$ cat config.mk
export PLATFORM = asap7
export DESIGN_NAME = dmem_arbiter_flat
export DESIGN_NICKNAME = d
export VERILOG_FILES = /design/src/rtl/dmem_arb_pkg.sv /design/src/rtl/dmem_arbiter_if.sv /design/src/rtl/dmem_rr_pick2.sv /design/src/rtl/dmem_arbiter.sv /design/src/flat_wrapper.sv
export SDC_FILE = /design/constraint.sdc
export NUM_CORES = 1
export LEC_CHECK = 0
export BUFFER_PORTS_ARGS = -buffer_cell BUFx2_ASAP7_75t_R
export CAP_MARGIN = 20
export CORE_MARGIN = 1
export CORE_UTILIZATION = 42
export CORNER = TC
export DETAILED_ROUTE_END_ITERATION = 8
export GPL_ROUTABILITY_DRIVEN = 0
export PLACE_DENSITY = 0.93
export SKIP_LAST_GASP = 1
export SLEW_MARGIN = 20
export SYNTH_ARGS = -nofsm -noshare
export SYNTH_HDL_FRONTEND = slang
export SYNTH_HIERARCHICAL = 1
export SYNTH_MINIMUM_KEEP_SIZE = 0
export SYNTH_SLANG_ARGS = --single-unit
$ cat constraint.sdc
# times in ps, capacitances in fF
create_clock -name clk -period 380 [get_ports clk]
set_clock_uncertainty 10 [all_clocks]
set_input_delay 38 -clock clk [delete_from_list [all_inputs] [get_ports clk]]
set_output_delay 38 -clock clk [all_outputs]
set_load 2 [all_outputs]
$ cat src/rtl/dmem_arb_pkg.sv
// Shared types and port indices for the data-memory arbiter.
package dmem_arb_pkg;

  typedef enum logic [1:0] {
    ARB_IDLE  = 2'd0,
    ARB_LOCK0 = 2'd1,
    ARB_LOCK1 = 2'd2
  } arb_state_t;

  localparam int unsigned PORT_CORE = 0;
  localparam int unsigned PORT_DMA  = 1;

endpackage

$ cat src/rtl/dmem_arbiter_if.sv
// Two-port request/response bundle between the requesters and the data-memory arbiter.
interface dmem_arbiter_if #(
  parameter int unsigned DM_ADDRESS = 9,
  parameter int unsigned DATA_W     = 32
);
  logic [1:0]                 req_valid_i;
  logic [1:0]                 req_ready_o;
  logic [1:0]                 req_we_i;
  logic [1:0]                 req_lock_i;
  logic [1:0][DM_ADDRESS-1:0] req_addr_i;
  logic [1:0][DATA_W-1:0]     req_wdata_i;
  logic [1:0]                 rsp_valid_o;
  logic [DATA_W-1:0]          rsp_rdata_o;

  modport master (
    output req_valid_i, req_we_i, req_lock_i, req_addr_i, req_wdata_i,
    input  req_ready_o, rsp_valid_o, rsp_rdata_o
  );

  modport slave (
    input  req_valid_i, req_we_i, req_lock_i, req_addr_i, req_wdata_i,
    output req_ready_o, rsp_valid_o, rsp_rdata_o
  );
endinterface

$ cat src/rtl/dmem_rr_pick2.sv
// Two-way combinational grant picker: round robin on last_grant, or port 0 priority
// when DMEM_ARB_FIXED_PRIO_EN is defined.
module dmem_rr_pick2 (
  input  logic [1:0] valid_i,
  input  logic       last_grant_i,
  output logic [1:0] grant_c
);

  always_comb begin
    grant_c = 2'b00;
    unique case (valid_i)
      2'b01:   grant_c = 2'b01;
      2'b10:   grant_c = 2'b10;
      2'b11: begin
`ifdef DMEM_ARB_FIXED_PRIO_EN
        grant_c = 2'b01;
`else
        grant_c = last_grant_i ? 2'b01 : 2'b10;
`endif
      end
      default: grant_c = 2'b00;
    endcase
  end

  // last_grant is unused in the fixed-priority build
  logic unused_last_grant;
  assign unused_last_grant = last_grant_i;

endmodule

$ cat src/rtl/dmem_arbiter.sv
// Shares a single-port data memory between core (port 0) and DMA/debug (port 1),
// with watchdog-bounded lock ownership. Option: DMEM_ARB_FIXED_PRIO_EN.
module dmem_arbiter
  import dmem_arb_pkg::*;
#(
  parameter int unsigned DM_ADDRESS = 9,
  parameter int unsigned DATA_W     = 32,
  parameter int unsigned LOCK_MAX   = 16
) (
  input  logic                  clk,
  input  logic                  rst_n,
  dmem_arbiter_if.slave         req_if,
  output logic                  mem_read_o,
  output logic                  mem_write_o,
  output logic [DM_ADDRESS-1:0] mem_addr_o,
  output logic [DATA_W-1:0]     mem_wdata_o,
  input  logic [DATA_W-1:0]     mem_rdata_i
);

  localparam int unsigned CNT_W = $clog2(LOCK_MAX + 1);

  arb_state_t        state_q, state_d;
  logic              last_grant_q, last_grant_d;
  logic [CNT_W-1:0]  lock_cnt_q, lock_cnt_d;
  logic [1:0]        rsp_valid_q, rsp_valid_d;
  logic [DATA_W-1:0] rsp_rdata_q, rsp_rdata_d;

  logic [1:0] valid_c, pick_c, ready_c;
  logic       xfer_c, gnt_port_c, gnt_we_c, gnt_lock_c, force_rel_c;

  assign valid_c = req_if.req_valid_i;

  dmem_rr_pick2 u_pick (
    .valid_i      (valid_c),
    .last_grant_i (last_grant_q),
    .grant_c      (pick_c)
  );

  // Grant: picker in IDLE, lock owner only while locked; nothing issued during reset
  always_comb begin
    ready_c = 2'b00;
    unique case (state_q)
      ARB_IDLE:  ready_c = pick_c;
      ARB_LOCK0: ready_c[PORT_CORE] = valid_c[PORT_CORE];
      ARB_LOCK1: ready_c[PORT_DMA]  = valid_c[PORT_DMA];
      default:   ready_c = 2'b00;
    endcase
    if (!rst_n) ready_c = 2'b00;
  end

  assign xfer_c      = |ready_c;
  assign gnt_port_c  = ready_c[PORT_DMA];
  assign gnt_we_c    = req_if.req_we_i[gnt_port_c];
  assign gnt_lock_c  = req_if.req_lock_i[gnt_port_c];
  assign force_rel_c = (lock_cnt_q == CNT_W'(LOCK_MAX - 1));

  assign mem_read_o  = xfer_c & ~gnt_we_c;
  assign mem_write_o = xfer_c & gnt_we_c;
  assign mem_addr_o  = xfer_c ? req_if.req_addr_i[gnt_port_c]  : '0;
  assign mem_wdata_o = xfer_c ? req_if.req_wdata_i[gnt_port_c] : '0;

  assign req_if.req_ready_o = ready_c;
  assign req_if.rsp_valid_o = rsp_valid_q;
  assign req_if.rsp_rdata_o = rsp_rdata_q;

  // Next state, lock watchdog and response capture
  always_comb begin
    state_d      = state_q;
    last_grant_d = last_grant_q;
    lock_cnt_d   = lock_cnt_q;
    rsp_valid_d  = ready_c;
    rsp_rdata_d  = rsp_rdata_q;

    if (xfer_c) begin
      last_grant_d = gnt_port_c;
      rsp_rdata_d  = gnt_we_c ? '0 : mem_rdata_i;
    end

    unique case (state_q)
      ARB_IDLE: begin
        if (xfer_c && gnt_lock_c) begin
          state_d    = gnt_port_c ? ARB_LOCK1 : ARB_LOCK0;
          lock_cnt_d = '0;
        end
      end
      ARB_LOCK0, ARB_LOCK1: begin
        lock_cnt_d = lock_cnt_q + CNT_W'(1);
        if (force_rel_c) begin
          // owner loses the next contention after a watchdog release
          state_d      = ARB_IDLE;
          last_grant_d = (state_q == ARB_LOCK1);
          lock_cnt_d   = '0;
        end else if (xfer_c && !gnt_lock_c) begin
          state_d    = ARB_IDLE;
          lock_cnt_d = '0;
        end
      end
      default: state_d = ARB_IDLE;
    endcase
  end

  always_ff @(posedge clk or negedge rst_n) begin
    if (!rst_n) begin
      state_q      <= ARB_IDLE;
      last_grant_q <= 1'b1;
      lock_cnt_q   <= '0;
      rsp_valid_q  <= 2'b00;
      rsp_rdata_q  <= '0;
    end else begin
      state_q      <= state_d;
      last_grant_q <= last_grant_d;
      lock_cnt_q   <= lock_cnt_d;
      rsp_valid_q  <= rsp_valid_d;
      rsp_rdata_q  <= rsp_rdata_d;
    end
  end

endmodule

$ cat src/flat_wrapper.sv
// flat-port wrapper written by rule: the top's interface ports become plain ports
module dmem_arbiter_flat import dmem_arb_pkg::*;
#(
  parameter int unsigned DM_ADDRESS = 9,
  parameter int unsigned DATA_W     = 32,
  parameter int unsigned LOCK_MAX   = 16
)
  (clk, rst_n, mem_read_o, mem_write_o, mem_addr_o, mem_wdata_o, mem_rdata_i, req_if_req_valid_i, req_if_req_we_i, req_if_req_lock_i, req_if_req_addr_i, req_if_req_wdata_i, req_if_req_ready_o, req_if_rsp_valid_o, req_if_rsp_rdata_o);
  dmem_arbiter_if #(.DM_ADDRESS(DM_ADDRESS), .DATA_W(DATA_W)) req_if_i ();
  input  logic clk;
  input  logic rst_n;
  output logic mem_read_o;
  output logic mem_write_o;
  output logic [DM_ADDRESS-1:0] mem_addr_o;
  output logic [DATA_W-1:0] mem_wdata_o;
  input  logic [DATA_W-1:0] mem_rdata_i;
  input wire logic [$bits(req_if_i.req_valid_i)-1:0] req_if_req_valid_i;
  input wire logic [$bits(req_if_i.req_we_i)-1:0] req_if_req_we_i;
  input wire logic [$bits(req_if_i.req_lock_i)-1:0] req_if_req_lock_i;
  input wire logic [$bits(req_if_i.req_addr_i)-1:0] req_if_req_addr_i;
  input wire logic [$bits(req_if_i.req_wdata_i)-1:0] req_if_req_wdata_i;
  output wire logic [$bits(req_if_i.req_ready_o)-1:0] req_if_req_ready_o;
  output wire logic [$bits(req_if_i.rsp_valid_o)-1:0] req_if_rsp_valid_o;
  output wire logic [$bits(req_if_i.rsp_rdata_o)-1:0] req_if_rsp_rdata_o;
  assign req_if_i.req_valid_i = req_if_req_valid_i;
  assign req_if_i.req_we_i = req_if_req_we_i;
  assign req_if_i.req_lock_i = req_if_req_lock_i;
  assign req_if_i.req_addr_i = req_if_req_addr_i;
  assign req_if_i.req_wdata_i = req_if_req_wdata_i;
  assign req_if_req_ready_o = req_if_i.req_ready_o;
  assign req_if_rsp_valid_o = req_if_i.rsp_valid_o;
  assign req_if_rsp_rdata_o = req_if_i.rsp_rdata_o;
  dmem_arbiter #(.DM_ADDRESS(DM_ADDRESS), .DATA_W(DATA_W), .LOCK_MAX(LOCK_MAX)) u_core (.clk(clk), .rst_n(rst_n), .req_if(req_if_i), .mem_read_o(mem_read_o), .mem_write_o(mem_write_o), .mem_addr_o(mem_addr_o), .mem_wdata_o(mem_wdata_o), .mem_rdata_i(mem_rdata_i));
endmodule
# == After elaboration in Yosys (flattened, before gate mapping) ==
# Cells that the tools add are included.
# classes
n_eq_ne,8
mux,28
n_reduce_logical,9
addsub,1
bitwise,3
order_cmp,1
# ops
op,n
32-bit two-way mux,4
9-bit two-way mux,3
5-bit two-way mux,3
2-bit two-way mux,6
5-bit one-hot mux with 2 select lines,1
1-bit two-way mux,7
2-bit == test (second input constant),3
2-bit one-hot mux with 3 select lines,1
5-bit by 1-bit adder with 5-bit output (second input constant),1
5-bit by 4-bit == test with 1-bit output (second input constant),1
2-bit by 1-bit == test with 1-bit output (second input constant),2
1-bit one-hot mux with 2 select lines,2
2-bit one-hot mux with 2 select lines,1
2-bit AND reduction,2
2-bit OR reduction,2
3-bit by 1-bit inequality test with 1-bit output (second input constant),1
1-bit bitwise AND,2
1-bit logical AND,2
2-bit logical NOT,1
1-bit by 2-bit < comparator with 1-bit output (second input constant),1
2-bit by 1-bit inequality test with 1-bit output (second input constant),1
2-bit nonzero test,1
1-bit logical NOT,1
1-bit NOT,1
# word_totals
word_cells,55
output_inout_bits,79
ff_bits,42
in_bits,122

# == Depth between registers and ports, before layout ==
# Gate-level depths: netlist (run 1).
# logic_depth
word_depth,11
mapped_depth,9
depth_no_buf,8

# == Hierarchy ==
# Netlist (run 1), hierarchy kept.
# by_module_without_submodules
module,area_per_inst_um2,seq_area_each_um2,n_inst,cells_per_inst
dmem_arbiter,33.330,15.921,1,234
dmem_rr_pick2,0.277,0.000,1,3

# == Least setup slack after synthesis (run 1) ==
# OpenSTA, ideal clock, no wires.
# synth_path
kind,reg2reg
startpoint,register u_core.last_grant_q
endpoint,register u_core.rsp_rdata_q[10] (netlist: u_core/req_if.rsp_rdata_o[10])
path_stages_with_launch,10
setup_time_ps,8.7
path_slack_ps,73.6
period_less_slack_ps,306.4
t_arrival_ps,287.7
required_ps,361.3
path_buffers,1
cell_sequence,DFFASRHQNx1 -> INVx1 -> AOI21x1 -> AND2x2 -> AO21x2 -> NAND3x2 -> INVx3 -> AO32x2 -> BUFx3 -> AO32x1
# synth_between
elab_chain_cells,7
word_cells_on_any_way,9
cone_classes,mux: 8; reduce/logical: 1
# synth_rtl
item,line_no,source
from (decl),dmem_arbiter.sv:23,"logic last_grant_q, last_grant_d;"
from (signal assigned),dmem_arbiter.sv:111,last_grant_q <= last_grant_d;
2-bit two-way mux (*),dmem_rr_pick2.sv:18,grant_c = last_grant_i ? 2'b01 : 2'b10;
2-bit one-hot mux with 3 select lines (*),dmem_rr_pick2.sv:11,unique case (valid_i)
net u_core.pick_c[1],dmem_arbiter.sv:28,"logic [1:0] valid_c, pick_c, ready_c;"
1-bit one-hot mux with 2 select lines (*),dmem_arbiter.sv:42,unique case (state_q)
2-bit two-way mux (*),dmem_arbiter.sv:48,if (!rst_n) ready_c = 2'b00;
1-bit two-way mux (not written as such) (2 in a row),dmem_arbiter.sv:53,assign gnt_we_c = req_if.req_we_i[gnt_port_c];
32-bit two-way mux,dmem_arbiter.sv:76,rsp_rdata_d = gnt_we_c ? '0 : mem_rdata_i;
to (signal assigned),dmem_arbiter.sv:114,rsp_rdata_q <= rsp_rdata_d;
to (decl),dmem_arbiter.sv:26,"logic [DATA_W-1:0] rsp_rdata_q, rsp_rdata_d;"
# Mark *: on every way through the listed nets, which the timed path passes. The rest lies on a longest branch. The select of a mux whose other input is x is not followed.
# A chain may end at the register's enable or synchronous reset.

# == Worst setup path after layout (run 1) ==
# layout_path
startpoint,register u_core.last_grant_q
endpoint,output port mem_wdata_o[29]
# layout_between
elab_chain_cells,7
word_cells_on_any_way,9
cone_classes,mux: 8; reduce/logical: 1
# layout_rtl
item,line_no,source
2-bit two-way mux (*),dmem_rr_pick2.sv:18,
2-bit one-hot mux with 3 select lines (*),dmem_rr_pick2.sv:11,
net u_core.pick_c[1],dmem_arbiter.sv:28,
1-bit one-hot mux with 2 select lines (*),dmem_arbiter.sv:42,
2-bit two-way mux (*),dmem_arbiter.sv:48,
32-bit two-way mux (not written as such) (2 in a row),dmem_arbiter.sv:60,assign mem_wdata_o = xfer_c ? req_if.req_wdata_i[gnt_port_c] : '0;
32-bit two-way mux (*),dmem_arbiter.sv:60,
to (decl),flat_wrapper.sv:15,output logic [DATA_W-1:0] mem_wdata_o;
# Marked as above.

==> summary.txt, run 1 <==
Status
  – Status: complete, but fails checks
  – Failing checks: negative setup slack

Global route
  – Largest net degree at the start of global routing: 47
  – Total grt overflow: 0
  – Vias in the first global route: 3762
  – Gr usage total: 11.82%
  – Global-route wire length before repair: 1848 um

Power and ir drop
  – PD cells: 9090 nW/um^2
  – Worst VDD drop: 3.230 mV
  – Leakage: 42.71 nW

Worst setup path
  – Worst EP required: 332 ps
  – Critical path endpoint category: primary output
  – Critical path buffer and inverter count: 4
  – Critical path arrival: 335 ps
  – Max incr delay on CP: 68 ps
  – Slowest-stage cell, CP: DFFASRHQNx1
  – CP startpoint kind: register
  – Kind of critical path: register to primary output
  – Top delay family on crit path: buffers and inverters
  – Crit path cell chain: INVx2 -> AOI21x1 -> AND2x2 -> AO21x2 -> NAND3x2 -> INVx3 -> BUFx12f -> AO32x1 -> BUFx2
  – Critical path peak fanout: 23

Routing
  – Vias per Instance: 6.878
  – Detail Route Antenna Nets: 0
  – WL/cell: 2.107 um
  – Vias after detailed routing: 4120
  – DR top layer: M5
  – Routed wire length: 1262 um
  – M3 Wirelength: 621 um
  – DRT Pass-1 Iters: 7
  – WL M4: 182 um
  – Iteration-0 DRC Markers: 171
  – # DRC: 0
  – M2 wire length: 343 um

Floorplan
  – Die X: 10.95 um
  – # IOs: 201
  – Die area: 119.8 um^2
  – Starting Density: 43.66%
  – Core Box Area: 76.98 um^2
  – Die Ht: 10.95 um
  – Std cell rows: 32

Cells and area
  – # nets final: 656
  – Antenna diodes: 0
  – Utilization after layout: 73.67%
  – Area delta synth->final: 68.76%
  – Commonest cells after routing, fill and taps aside: BUFx2, AO32x1, INVx1, DFFASRHQNx1, TIEHIx1
  – Proportion of layout cells with a drive suffix above 1: 55.51%
  – Most common cell after layout, fill and taps aside: BUFx2

Logic synthesis
  – Mapped Cells: 237
  – Adder-Cell Fraction of Synth Area: 0%
  – Simple-Gate Fraction of Synth Area: 8.069%
  – Largest family of logic cells by synthesized area: compound AO/OA/AOI/OAI gates
  – FFs w/ async S/R, synth: 100.0%
  – Synthesized flop and latch total: 42
  – Synthesized area per cell: 0.1418 um^2
  – Xor and xnor fraction of the mapped netlist area: 0.4772%
  – Yosys warnings: 34
  – Post-synth cell types: 27
  – Synth Cell Area: 33.61 um^2
  – Main synth FF type: DFFASRHQNx1
  – Seq/Total Area, Yosys: 47.38%
  – Complex-gate fraction of the synthesized area: 32.10%

Placement
  – Port bufs: 200
  – Pre-CTS setup slack: 33.97 ps
  – DP Wirelength: 849.7 um

Timing
  – Rel. slew slack: 66.20%
  – Fin crit share: 100.7%
  – Fin crit period: 382.8 ps
  – Final setup viols: 2
  – Final hold vios: 0
  – Fmax: 2612 MHz
  – Max Slew Vio Count: 0
  – Hold slack: 1.566 ps
  – Final setup margin: -2.796 ps
  – Worst slew pin tran: 108.1 ps
  – Unrepaired setup endpoints after global routing: yes
  – Fin Setup TNS: -3.472 ps

Clock network
  – Total CTS buffers: 5
  – TritonCTS clock tree: built
  – CTS root buf: BUFx2
  – CTS sink cnt: 42
  – H-tree depth: 2
  – CTS Buffer Depth: 2
  – Clock-pin slew on the worst setup and hold paths: 43 ps
  – Clock Latency Late Sink: 56 ps

Job
  – Max Cap Viol: 0

Min path
  – Hold Path Class: primary input to register
-- final timing paths --
kind / slack (ps) / from / endpoint / cells after the start
worst max-delay path: -3 / u_core/last_grant_q / mem_wdata_o[29] / 9
worst min-delay path: 2 / mem_rdata_i[27] / u_core/req_if.rsp_rdata_o[27] / 3
worst max register to register: 53 / u_core/last_grant_q / u_core/req_if.rsp_rdata_o[13] / 8
worst min register to register: 57 / u_core/lock_cnt_q[4] / u_core/lock_cnt_q[4] / 2
max in group asynchronous: 296 / rst_n / u_core/req_if.rsp_rdata_o[5] / 3
min in group asynchronous: 5 / rst_n / u_core/lock_cnt_q[1] / 3
-- Yosys cell counts (4+ instances only) --
cell type	number	area, um^2
AO32x1	75	8.748
BUFx2	19	1.385
DFFASRHQNx1	42	15.92
AO21x1	5	0.4374
AND2x2	7	0.6124
INVx1	49	2.143
NOR2x1	4	0.3499
AO221x1	4	0.5832
-- worst min-delay path, cell delays in order --
cell and delay [ps]:
BUFx2 15, BUFx2 17, AO32x1 19
-- stage by stage --
stage	cell area (um^2)	power, mW	cells
2_1_floorplan	35.40	0.3295	278
3_3_place_gp	50.67	0.4132	526
3_5_place_dp	50.67	0.4177	526
4_1_cts	55.02	0.5011	580
5_1_grt	56.72	0.5317	599
6_report	56.72	0.5156	599
-- layout make-up --
cell class                      count  area (um^2)
Tap cell                           64        1.866
Inverter                           51        2.289
Timing Repair Buffer              270        20.25
Fill cell                         350        20.27
Tie cell                           42        1.837
Multi-Input combinational cell    122        13.81
Clock buffer                        6       0.5395
Sequential cell                    42        15.92
Clock inverter                      2       0.2041
-- layer usage --
layer  up-vias  track usage (%)
M1        1468                -
M7           -                0
M2        2023            24.01
M3         480            24.26
M5           0            5.590
M6           0                0
M4         149            3.955
-- power by group --
| group | switching, mW | internal, mW |
|---|---|---|
| combinational | 0.139 | 0.131 |
| sequential | 0.0176 | 0.154 |
| clock | 0.0479 | 0.0255 |
-- sequential cells by signal (all words and copies together) (netlist names) --
signal / count
u_core/req_if.rsp_rdata_o: 32
u_core/lock_cnt_q: 5
u_core/req_if.rsp_valid_o: 2
u_core/state_q: 2
u_core/last_grant_q: 1
-- kinds of logic after synthesis --
kind of cell | Yosys count
xor gates and xnor gates | 1
and+or+nand+nor | 27
other | 1
DFF | 42
AOI/OAI and AO/OA | 93
buffers and inverters | 73
-- repair_timing --
action	in CTS	in global routing
hold endpoints to repair	38	12
hold buffers	43	12
setup buffers	2	6
endpoints found under the setup margin	45	43
gates cloned	1	1
resized for setup	7	4
pin swaps	2	3
Power figures use the tool's default switching activity.
==> run 2: changes to the inputs <==
ABC_AREA = 1   (was default)
CORE_MARGIN = 2   (was 1)
CORE_UTILIZATION = 45   (was 42)
REMOVE_ABC_BUFFERS = 1   (was default)
==> summary.txt, run 2 <==
Status
  – Status: complete, but fails checks
  – Failing checks: negative setup slack

Logic synthesis
  – Mapped Cells: 304 (+28%)
  – Largest cells by area after synthesis: DFFASRHQNx1, AO22x2, OA21x2, AO21x1, INVx1
  – Seq/Total Area, Yosys: 39.04% (-8.3 points)
  – Synth Cell Area: 40.78 um^2 (+21%)
  – Main synth FF type: DFFASRHQNx1
  – Synthesized flop and latch total: 42 (unchanged)
  – Most frequent cells after synthesis: INVx1, AO21x1, DFFASRHQNx1
  – Yosys warnings: 34 (unchanged)
  – Count leader, synth: INVx1
  – Synthesized area per cell: 0.1341 um^2 (-5.4%)
  – Post-synth cell types: 26 (-3.7%)
  – Yosys top cell by area: DFFASRHQNx1
  – FFs w/ async S/R, synth: 100.0% (unchanged)
  – Top cell type's share of synthesized area: 39.04% (-8.3 points)

Global route
  – Global Route M4 Usage: 4.522% (+0.57 points)
  – Vias in the first global route: 4056 (+7.8%)
  – M2 Use GR: 16.93% (-7.1 points)
  – Largest net degree at the start of global routing: 46 (-2.1%)
  – Gr busiest metal: M3
  – Gr usage total: 9.596% (-2.2 points)
  – GR Layer Usage M3: 19.01% (-5.2 points)
  – Total grt overflow: 0 (unchanged)
  – Global-route wire length before repair: 2210 um (+20%)

Timing
  – Worst slew pin tran: 116.5 ps (+8.308 ps)
  – Max Slew Vio Count: 0 (unchanged)
  – Unrepaired setup endpoints after global routing: yes
  – Rel. slew slack: 63.61% (-2.6 points)
  – Final setup margin: -2.726 ps (+0.07009 ps)
  – Fin crit share: 100.7% (about the same)
  – Fin Setup TNS: -14.25 ps (-10.77 ps)
  – Final setup viols: 14 (+12)
  – Fin crit period: 382.7 ps (-0.07009 ps)
  – Fmax: 2613 MHz (about the same)
  – Final hold vios: 0 (unchanged)

Worst setup path
  – Top delay family on crit path: buffers and inverters
  – Critical path endpoint category: primary output
  – Critical path peak fanout: 45 (+96%)
  – R2R setup slack: 36 ps (-17 ps)
  – Crit path cell chain: BUFx6f -> BUFx3 -> AND3x1 -> OAI21x1 -> BUFx10 -> OA21x2 -> BUFx2
  – Critical path arrival: 335 ps (about the same)
  – R2r worst-path depth: 11 (+3)
  – Slowest-stage cell, CP: DFFASRHQNx1
  – Max incr delay on CP: 66 ps (-2 ps)
  – Instance count on the critical path: 7 (-2)
  – Worst EP required: 332 ps (about the same)
  – Critical path buffer and inverter count: 4 (unchanged)
  – Kind of critical path: register to primary output
  – CP startpoint kind: register

Cells and area
  – Fillcell total: 360 (+2.9%)
  – Max FFs per register: 32 (unchanged)
  – # nets final: 725 (+11%)
  – Commonest cells after routing, fill and taps aside: BUFx2, INVx1, AO21x1, DFFASRHQNx1, TIEHIx1
  – Area delta synth->final: 58.56%
  – Antenna diodes: 0 (unchanged)
  – Proportion of layout cells with a drive suffix above 1: 61.42% (+5.9 points)
  – Most common cell after layout, fill and taps aside: BUFx2

Routing
  – DRT Pass-1 Iters: 2 (-5)
  – Iteration-0 DRC Markers: 106 (-38%)
  – WL/cell: 2.345 um (+11%)
  – Vias per Instance: 6.479 (-5.8%)
  – Vias after detailed routing: 4354 (+5.7%)
  – # DRC: 0 (unchanged)
  – Detail Route Antenna Nets: 0 (unchanged)
  – Routed wire length: 1576 um (+25%)

Placement
  – Port bufs: 200 (unchanged)
  – DP Wirelength: 1193 um (+40%)
  – Pre-CTS setup slack: 30.80 ps (-3.170 ps)

Power and ir drop
  – Worst VDD drop: 4.318 mV (+34%)
  – Leakage: 52.66 nW (+23%)
  – PD cells: 14590 nW/um^2 (+60%)

Floorplan
  – Core Box Area: 86.75 um^2 (+13%)
  – Die Ht: 13.52 um (+24%)
  – # IOs: 201 (unchanged)
  – Die X: 13.52 um (+24%)
  – Die area: 182.8 um^2 (+53%)
  – Std cell rows: 34 (+6.3%)
  – Starting Density: 47.01% (+3.4 points)

Clock network
  – CTS Buffer Depth: 2 (unchanged)
  – CTS root buf: BUFx2
  – Clock-pin slew on the worst setup and hold paths: 41 ps (-2 ps)
  – Clock Latency Late Sink: 56 ps (about the same)
  – H-tree depth: 2 (unchanged)
  – TritonCTS clock tree: built
  – Total CTS buffers: 5 (unchanged)
  – CTS sink cnt: 42 (unchanged)

Job
  – Max Cap Viol: 0 (unchanged)

Min path
  – Hold Crit Depth: 3 (unchanged)
  – Hold Path Class: primary input to register
[run 2: routing by layer]
metal	share of wire, %	routed length, um	up-vias
M7	0	0	-
M6	0	0	0
M5	15	233	0
M4	12	191	180
M3	46	728	440
M2	27	423	2167
M1	-	-	1567
[run 2: worst reg2reg max path: stages (launching register included)]
cell,delay (ps)
DFFASRHQNx1,66
BUFx6f,28
AND2x2,32
NAND2x1,12
AOI21x1,15
BUFx6f,25
BUFx6f,19
NOR2x2,13
NOR2x2,16
BUFx3,29
BUFx6f,34
AO22x1,28
[run 2: kinds of logic (layout without fill, tap and decap cells)]
group	count (synthesis)	in the layout	share of synthesized area [%]
xor+xnor	4	4	1.573
buf+inv	75	334	10.65
flops	42	42	39.04
simple gates	48	48	12.44
compound gates	134	134	36.18
other cells	1	42	0.1073
[run 2: final timing paths]
kind / startpoint / endpoint
setup / recovery: u_core/state_q[1] / mem_wdata_o[18]
hold / removal: mem_rdata_i[19] / u_core/req_if.rsp_rdata_o[19]
setup reg to reg: u_core/state_q[0] / u_core/req_if.rsp_rdata_o[1]
hold reg to reg: u_core/lock_cnt_q[0] / u_core/lock_cnt_q[0]
max in group asynchronous: rst_n / u_core/req_if.rsp_rdata_o[11]
min in group asynchronous: rst_n / u_core/last_grant_q
[run 2: final cells by class]
cell class / count / area [um^2] / area share, %
multi-input cells: 186 / 20.53 / 31.75
tie cells: 42 / 1.837 / 2.841
inverters: 54 / 2.508 / 3.878
clock buffers: 7 / 0.6415 / 0.9921
repair buffers: 272 / 21.14 / 32.69
flip-flops and latches: 42 / 15.92 / 24.62
clock inverters: 1 / 0.1021 / 0.1578
well taps: 68 / 1.983 / 3.067
[run 2: per-stage QoR]
stage	std cells	total power, mW	cell area [um^2]	hold WS, ps	utilization [%]
6_report	672	0.9433	64.66	2.348	74.54
5_1_grt	672	0.9772	64.66	-0.2268	74.54
4_1_cts	657	0.9233	63.19	0.1290	72.84
3_5_place_dp	601	0.8203	58.31	32.35	67.21
3_3_place_gp	601	0.8111	58.31	32.50	67.21
2_1_floorplan	324	0.6360	40.72	1.332	-
[run 2: repair_timing]
| action | CTS | global route |
|---|---|---|
| resized for setup | 8 | 9 |
| hold buffers | 38 | 12 |
| cloned | 3 | 1 |
| endpoints found under the setup margin | 43 | 39 |
| setup buffers | 7 | 2 |
| endpoints found under the hold margin | 33 | 12 |
| pin swaps | 2 | 2 |
[run 2: power breakdown]
part	total, mW	switching, mW	internal (mW)	leakage [nW]
combinational	0.673	0.345	0.328	45.1
sequential	0.198	0.0184	0.179	6.67
clock	0.0726	0.0438	0.0287	0.844
==> run 3: changes to the inputs <==
ABC_AREA = default   (was 1)
CORE_UTILIZATION = 42   (was 45)
HOLD_SLACK_MARGIN = 12.0   (was default)
==> summary.txt, run 3 (synthesized netlist as in run 1, its figures left out) <==
Routing
  – Routed wire length: 1509 um (-4.3%)
  – Detail Route Antenna Nets: 0 (unchanged)
  – Iteration-0 DRC Markers: 177 (+67%)
  – DRT Pass-1 Iters: 4 (+2)
  – WL/cell: 2.478 um (+5.7%)
  – # DRC: 0 (unchanged)
  – Vias per Instance: 6.691 (+3.3%)
  – Vias after detailed routing: 4075 (-6.4%)

Floorplan
  – Die Ht: 12.95 um (-4.2%)
  – Core Box Area: 76.52 um^2 (-12%)
  – # IOs: 201 (unchanged)
  – Starting Density: 43.92% (-3.1 points)
  – Die area: 167.6 um^2 (-8.3%)
  – Std cell rows: 32 (-5.9%)
  – Die X: 12.95 um (-4.2%)

Power and ir drop
  – Total power: 506.8 uW (-46%)
  – Clock share of power: 12.6% (+4.9 points)
  – Cell Int Power: 300.0 uW (-44%)
  – PD cells: 8901 nW/um^2 (-39%)
  – Worst VDD drop: 2.423 mV (-44%)
  – Psw: 206.8 uW (-49%)
  – Leakage: 42.28 nW (-20%)
  – Gate power share: 53.4% (-18 points)
  – Reg power frac: 33.9% (+13 points)
  – Switching share of power: 40.80% (-2.4 points)

Global route
  – Largest net degree at the start of global routing: 43 (-6.5%)
  – Global-route wire length before repair: 2180 um (-1.4%)
  – Vias in the first global route: 3933 (-3.0%)
  – Gr usage total: 10.46% (+0.87 points)
  – Total grt overflow: 0 (unchanged)

Worst setup path
  – FF-to-FF Start: u_core/last_grant_q
  – CP startpoint kind: register
  – Top delay family on crit path: compound AO/OA/AOI/OAI gates
  – Critical path buffer and inverter count: 4 (unchanged)
  – Crit path cell chain: INVx2 -> AOI21x1 -> AND2x2 -> AO21x2 -> NAND3x2 -> INVx5 -> BUFx3 -> AO32x1 -> BUFx2
  – Max incr delay on CP: 68 ps (+2 ps)
  – R2r worst-path depth: 10 (-1)
  – Reg2reg end: u_core/req_if.rsp_rdata_o[19]
  – Slowest-stage cell, CP: DFFASRHQNx1
  – Critical path endpoint category: primary output
  – Critical path peak fanout: 11 (-76%)
  – Worst EP required: 332 ps (about the same)
  – Critical path arrival: 333 ps (-2 ps)
  – R2R setup slack: 26 ps (-10 ps)
  – Kind of critical path: register to primary output

Timing
  – Final setup viols: 2 (-12)
  – Final setup margin: -0.6496 ps (+2.076 ps)
  – Fmax: 2627 MHz (+0.55%)
  – Fin crit period: 380.6 ps (-2.076 ps)
  – Fin crit share: 100.2% (-0.55 points)
  – Unrepaired setup endpoints after global routing: yes
  – Max Slew Vio Count: 0 (unchanged)
  – Worst slew pin tran: 98.91 ps (-17.54 ps)
  – Final hold vios: 0 (unchanged)
  – Rel. slew slack: 69.09% (+5.5 points)

Cells and area
  – Max FFs per register: 32 (unchanged)
  – Commonest cells after routing, fill and taps aside: BUFx2, AO32x1, INVx1, DFFASRHQNx1, TIEHIx1
  – Most common cell after layout, fill and taps aside: BUFx2
  – Area delta synth->final: 69.41%
  – Antenna diodes: 0 (unchanged)
  – Proportion of layout cells with a drive suffix above 1: 56.51% (-4.9 points)
  – Cell area after layout: 56.93 um^2 (-12%)
  – # nets final: 666 (-8.1%)
  – Fillcell total: 347 (-3.6%)
  – Layout Cells excl Fill: 609 (-9.4%)

Placement
  – DP Wirelength: 1140 um (-4.5%)
  – Port bufs: 200 (unchanged)
  – Post-DP Area: 50.67 um^2 (-13%)
  – Dpl cells: 526 (-12%)

Min path
  – Hold Path Class: primary input to register
  – Hold Crit Start: mem_rdata_i[23]
  – Hold endpoint: u_core/req_if.rsp_rdata_o[23]
  – Hold Crit Depth: 4 (+1)

Clock network
  – CTS sink cnt: 42 (unchanged)
  – H-tree depth: 2 (unchanged)
  – TritonCTS clock tree: built
  – Clock Latency Late Sink: 56 ps (about the same)
  – Clock-pin slew on the worst setup and hold paths: 43 ps (about the same)
  – CTS Buffer Depth: 2 (unchanged)
  – Total CTS buffers: 5 (unchanged)
  – CTS root buf: BUFx2

Status
  – Status: complete, but fails checks
  – Failing checks: negative setup slack

Job
  – Max Cap Viol: 0 (unchanged)
run 3: cell types whose count changed in the layout (fill, tap and decap cells not counted), moves of 4 or more:
cell / before / now
OA21x2: 41 / 3
BUFx2: 256 / 274
AO32x1: 0 / 75
OAI21x1: 9 / 0
AO21x1: 42 / 5
AO22x2: 29 / 0
NAND2x1: 19 / 1
BUFx10: 4 / 0
NOR2x1: 9 / 4
AOI21x1: 9 / 3
BUFx6f: 7 / 1
AO221x1: 0 / 4
run 3: layer usage:
layer | share of wire, % | vias to the layer above | wire length (um) | GRT usage (%)
M7 | 0 | - | 0 | 0
M3 | 41 | 494 | 612 | 18.15
M4 | 29 | 64 | 431 | 13.45
M2 | 26 | 2033 | 392 | 17.70
M1 | - | 1484 | - | -
M6 | 0 | 0 | 0 | 0
M5 | 4.8 | 0 | 72 | 3.145
run 3: cell type report:
| cell class | instances | area, um^2 | area share, % |
|---|---|---|---|
| Timing Repair Buffer | 280 | 20.63 | 36.24 |
| Sequential cell | 42 | 15.92 | 27.96 |
| Multi-Input combinational cell | 121 | 13.69 | 24.05 |
| Inverter | 51 | 2.318 | 4.072 |
| Tap cell | 64 | 1.866 | 3.278 |
| Tie cell | 42 | 1.837 | 3.227 |
| Clock buffer | 5 | 0.3645 | 0.6402 |
| Clock inverter | 3 | 0.2479 | 0.4353 |
| Timing Repair inverter | 1 | 0.05832 | 0.1024 |
run 3: repair_timing:
action,4_1_cts,5_1_grt
setup buffers,4,1
pin swaps,3,0
setup endpoints to repair,45,42
endpoints found under the hold margin,43,0
gates resized for setup,5,1
hold buffers,69,0
cloned,1,0
run 3: how the worst max path moves through the flow:
| stage | startpoint | endpoint | slack [ps] | cells after the start |
|---|---|---|---|---|
| after global routing | u_core/last_grant_q | mem_wdata_o[4] | -12 | 9 |
| after floorplan | u_core/last_grant_q | u_core/req_if.rsp_rdata_o[0] | -13 | 8 |
| after detailed placement | u_core/last_grant_q | u_core/req_if.rsp_rdata_o[17] | 16 | 9 |
| after CTS | u_core/last_grant_q | mem_wdata_o[3] | 1 | 9 |
| after global placement | u_core/last_grant_q | u_core/req_if.rsp_rdata_o[23] | 23 | 9 |
| final | u_core/last_grant_q | mem_wdata_o[4] | -0.6 | 9 |
run 3: worst register-to-register path: cells and delay by family (launching register included):
family / cells / stage delay [ps]
AO/OA/AOI/OAI: 4 / 129
buffers and inverters: 4 / 96
flip-flops: 1 / 68
AND/OR/NAND/NOR: 2 / 49
run 3: per-stage QoR:
| stage | setup slack (ps) | util (%) | TNS [ps] | hold WS [ps] |
|---|---|---|---|---|
| finish | -0.6496 | 74.41 | -0.8745 | 17.59 |
| global route | -12.15 | 74.41 | -337.8 | 14.52 |
| CTS | 1.361 | 74.26 | 0 | 16.45 |
| detailed placement | 16.46 | 66.22 | 0 | 36.97 |
| global placement | 23.50 | 66.22 | 0 | 36.11 |
| floorplan | -12.63 | - | -404.3 | 1.332 |
run 3: power groups by stage:
stage	registers, mW	clock network [mW]	logic (mW)
finish	0.172	0.0641	0.271
floorplan	0.173	0	0.144
CTS	0.171	0.0637	0.265
global route	0.173	0.0676	0.283
detailed placement	0.176	0	0.246
global placement	0.175	0	0.242
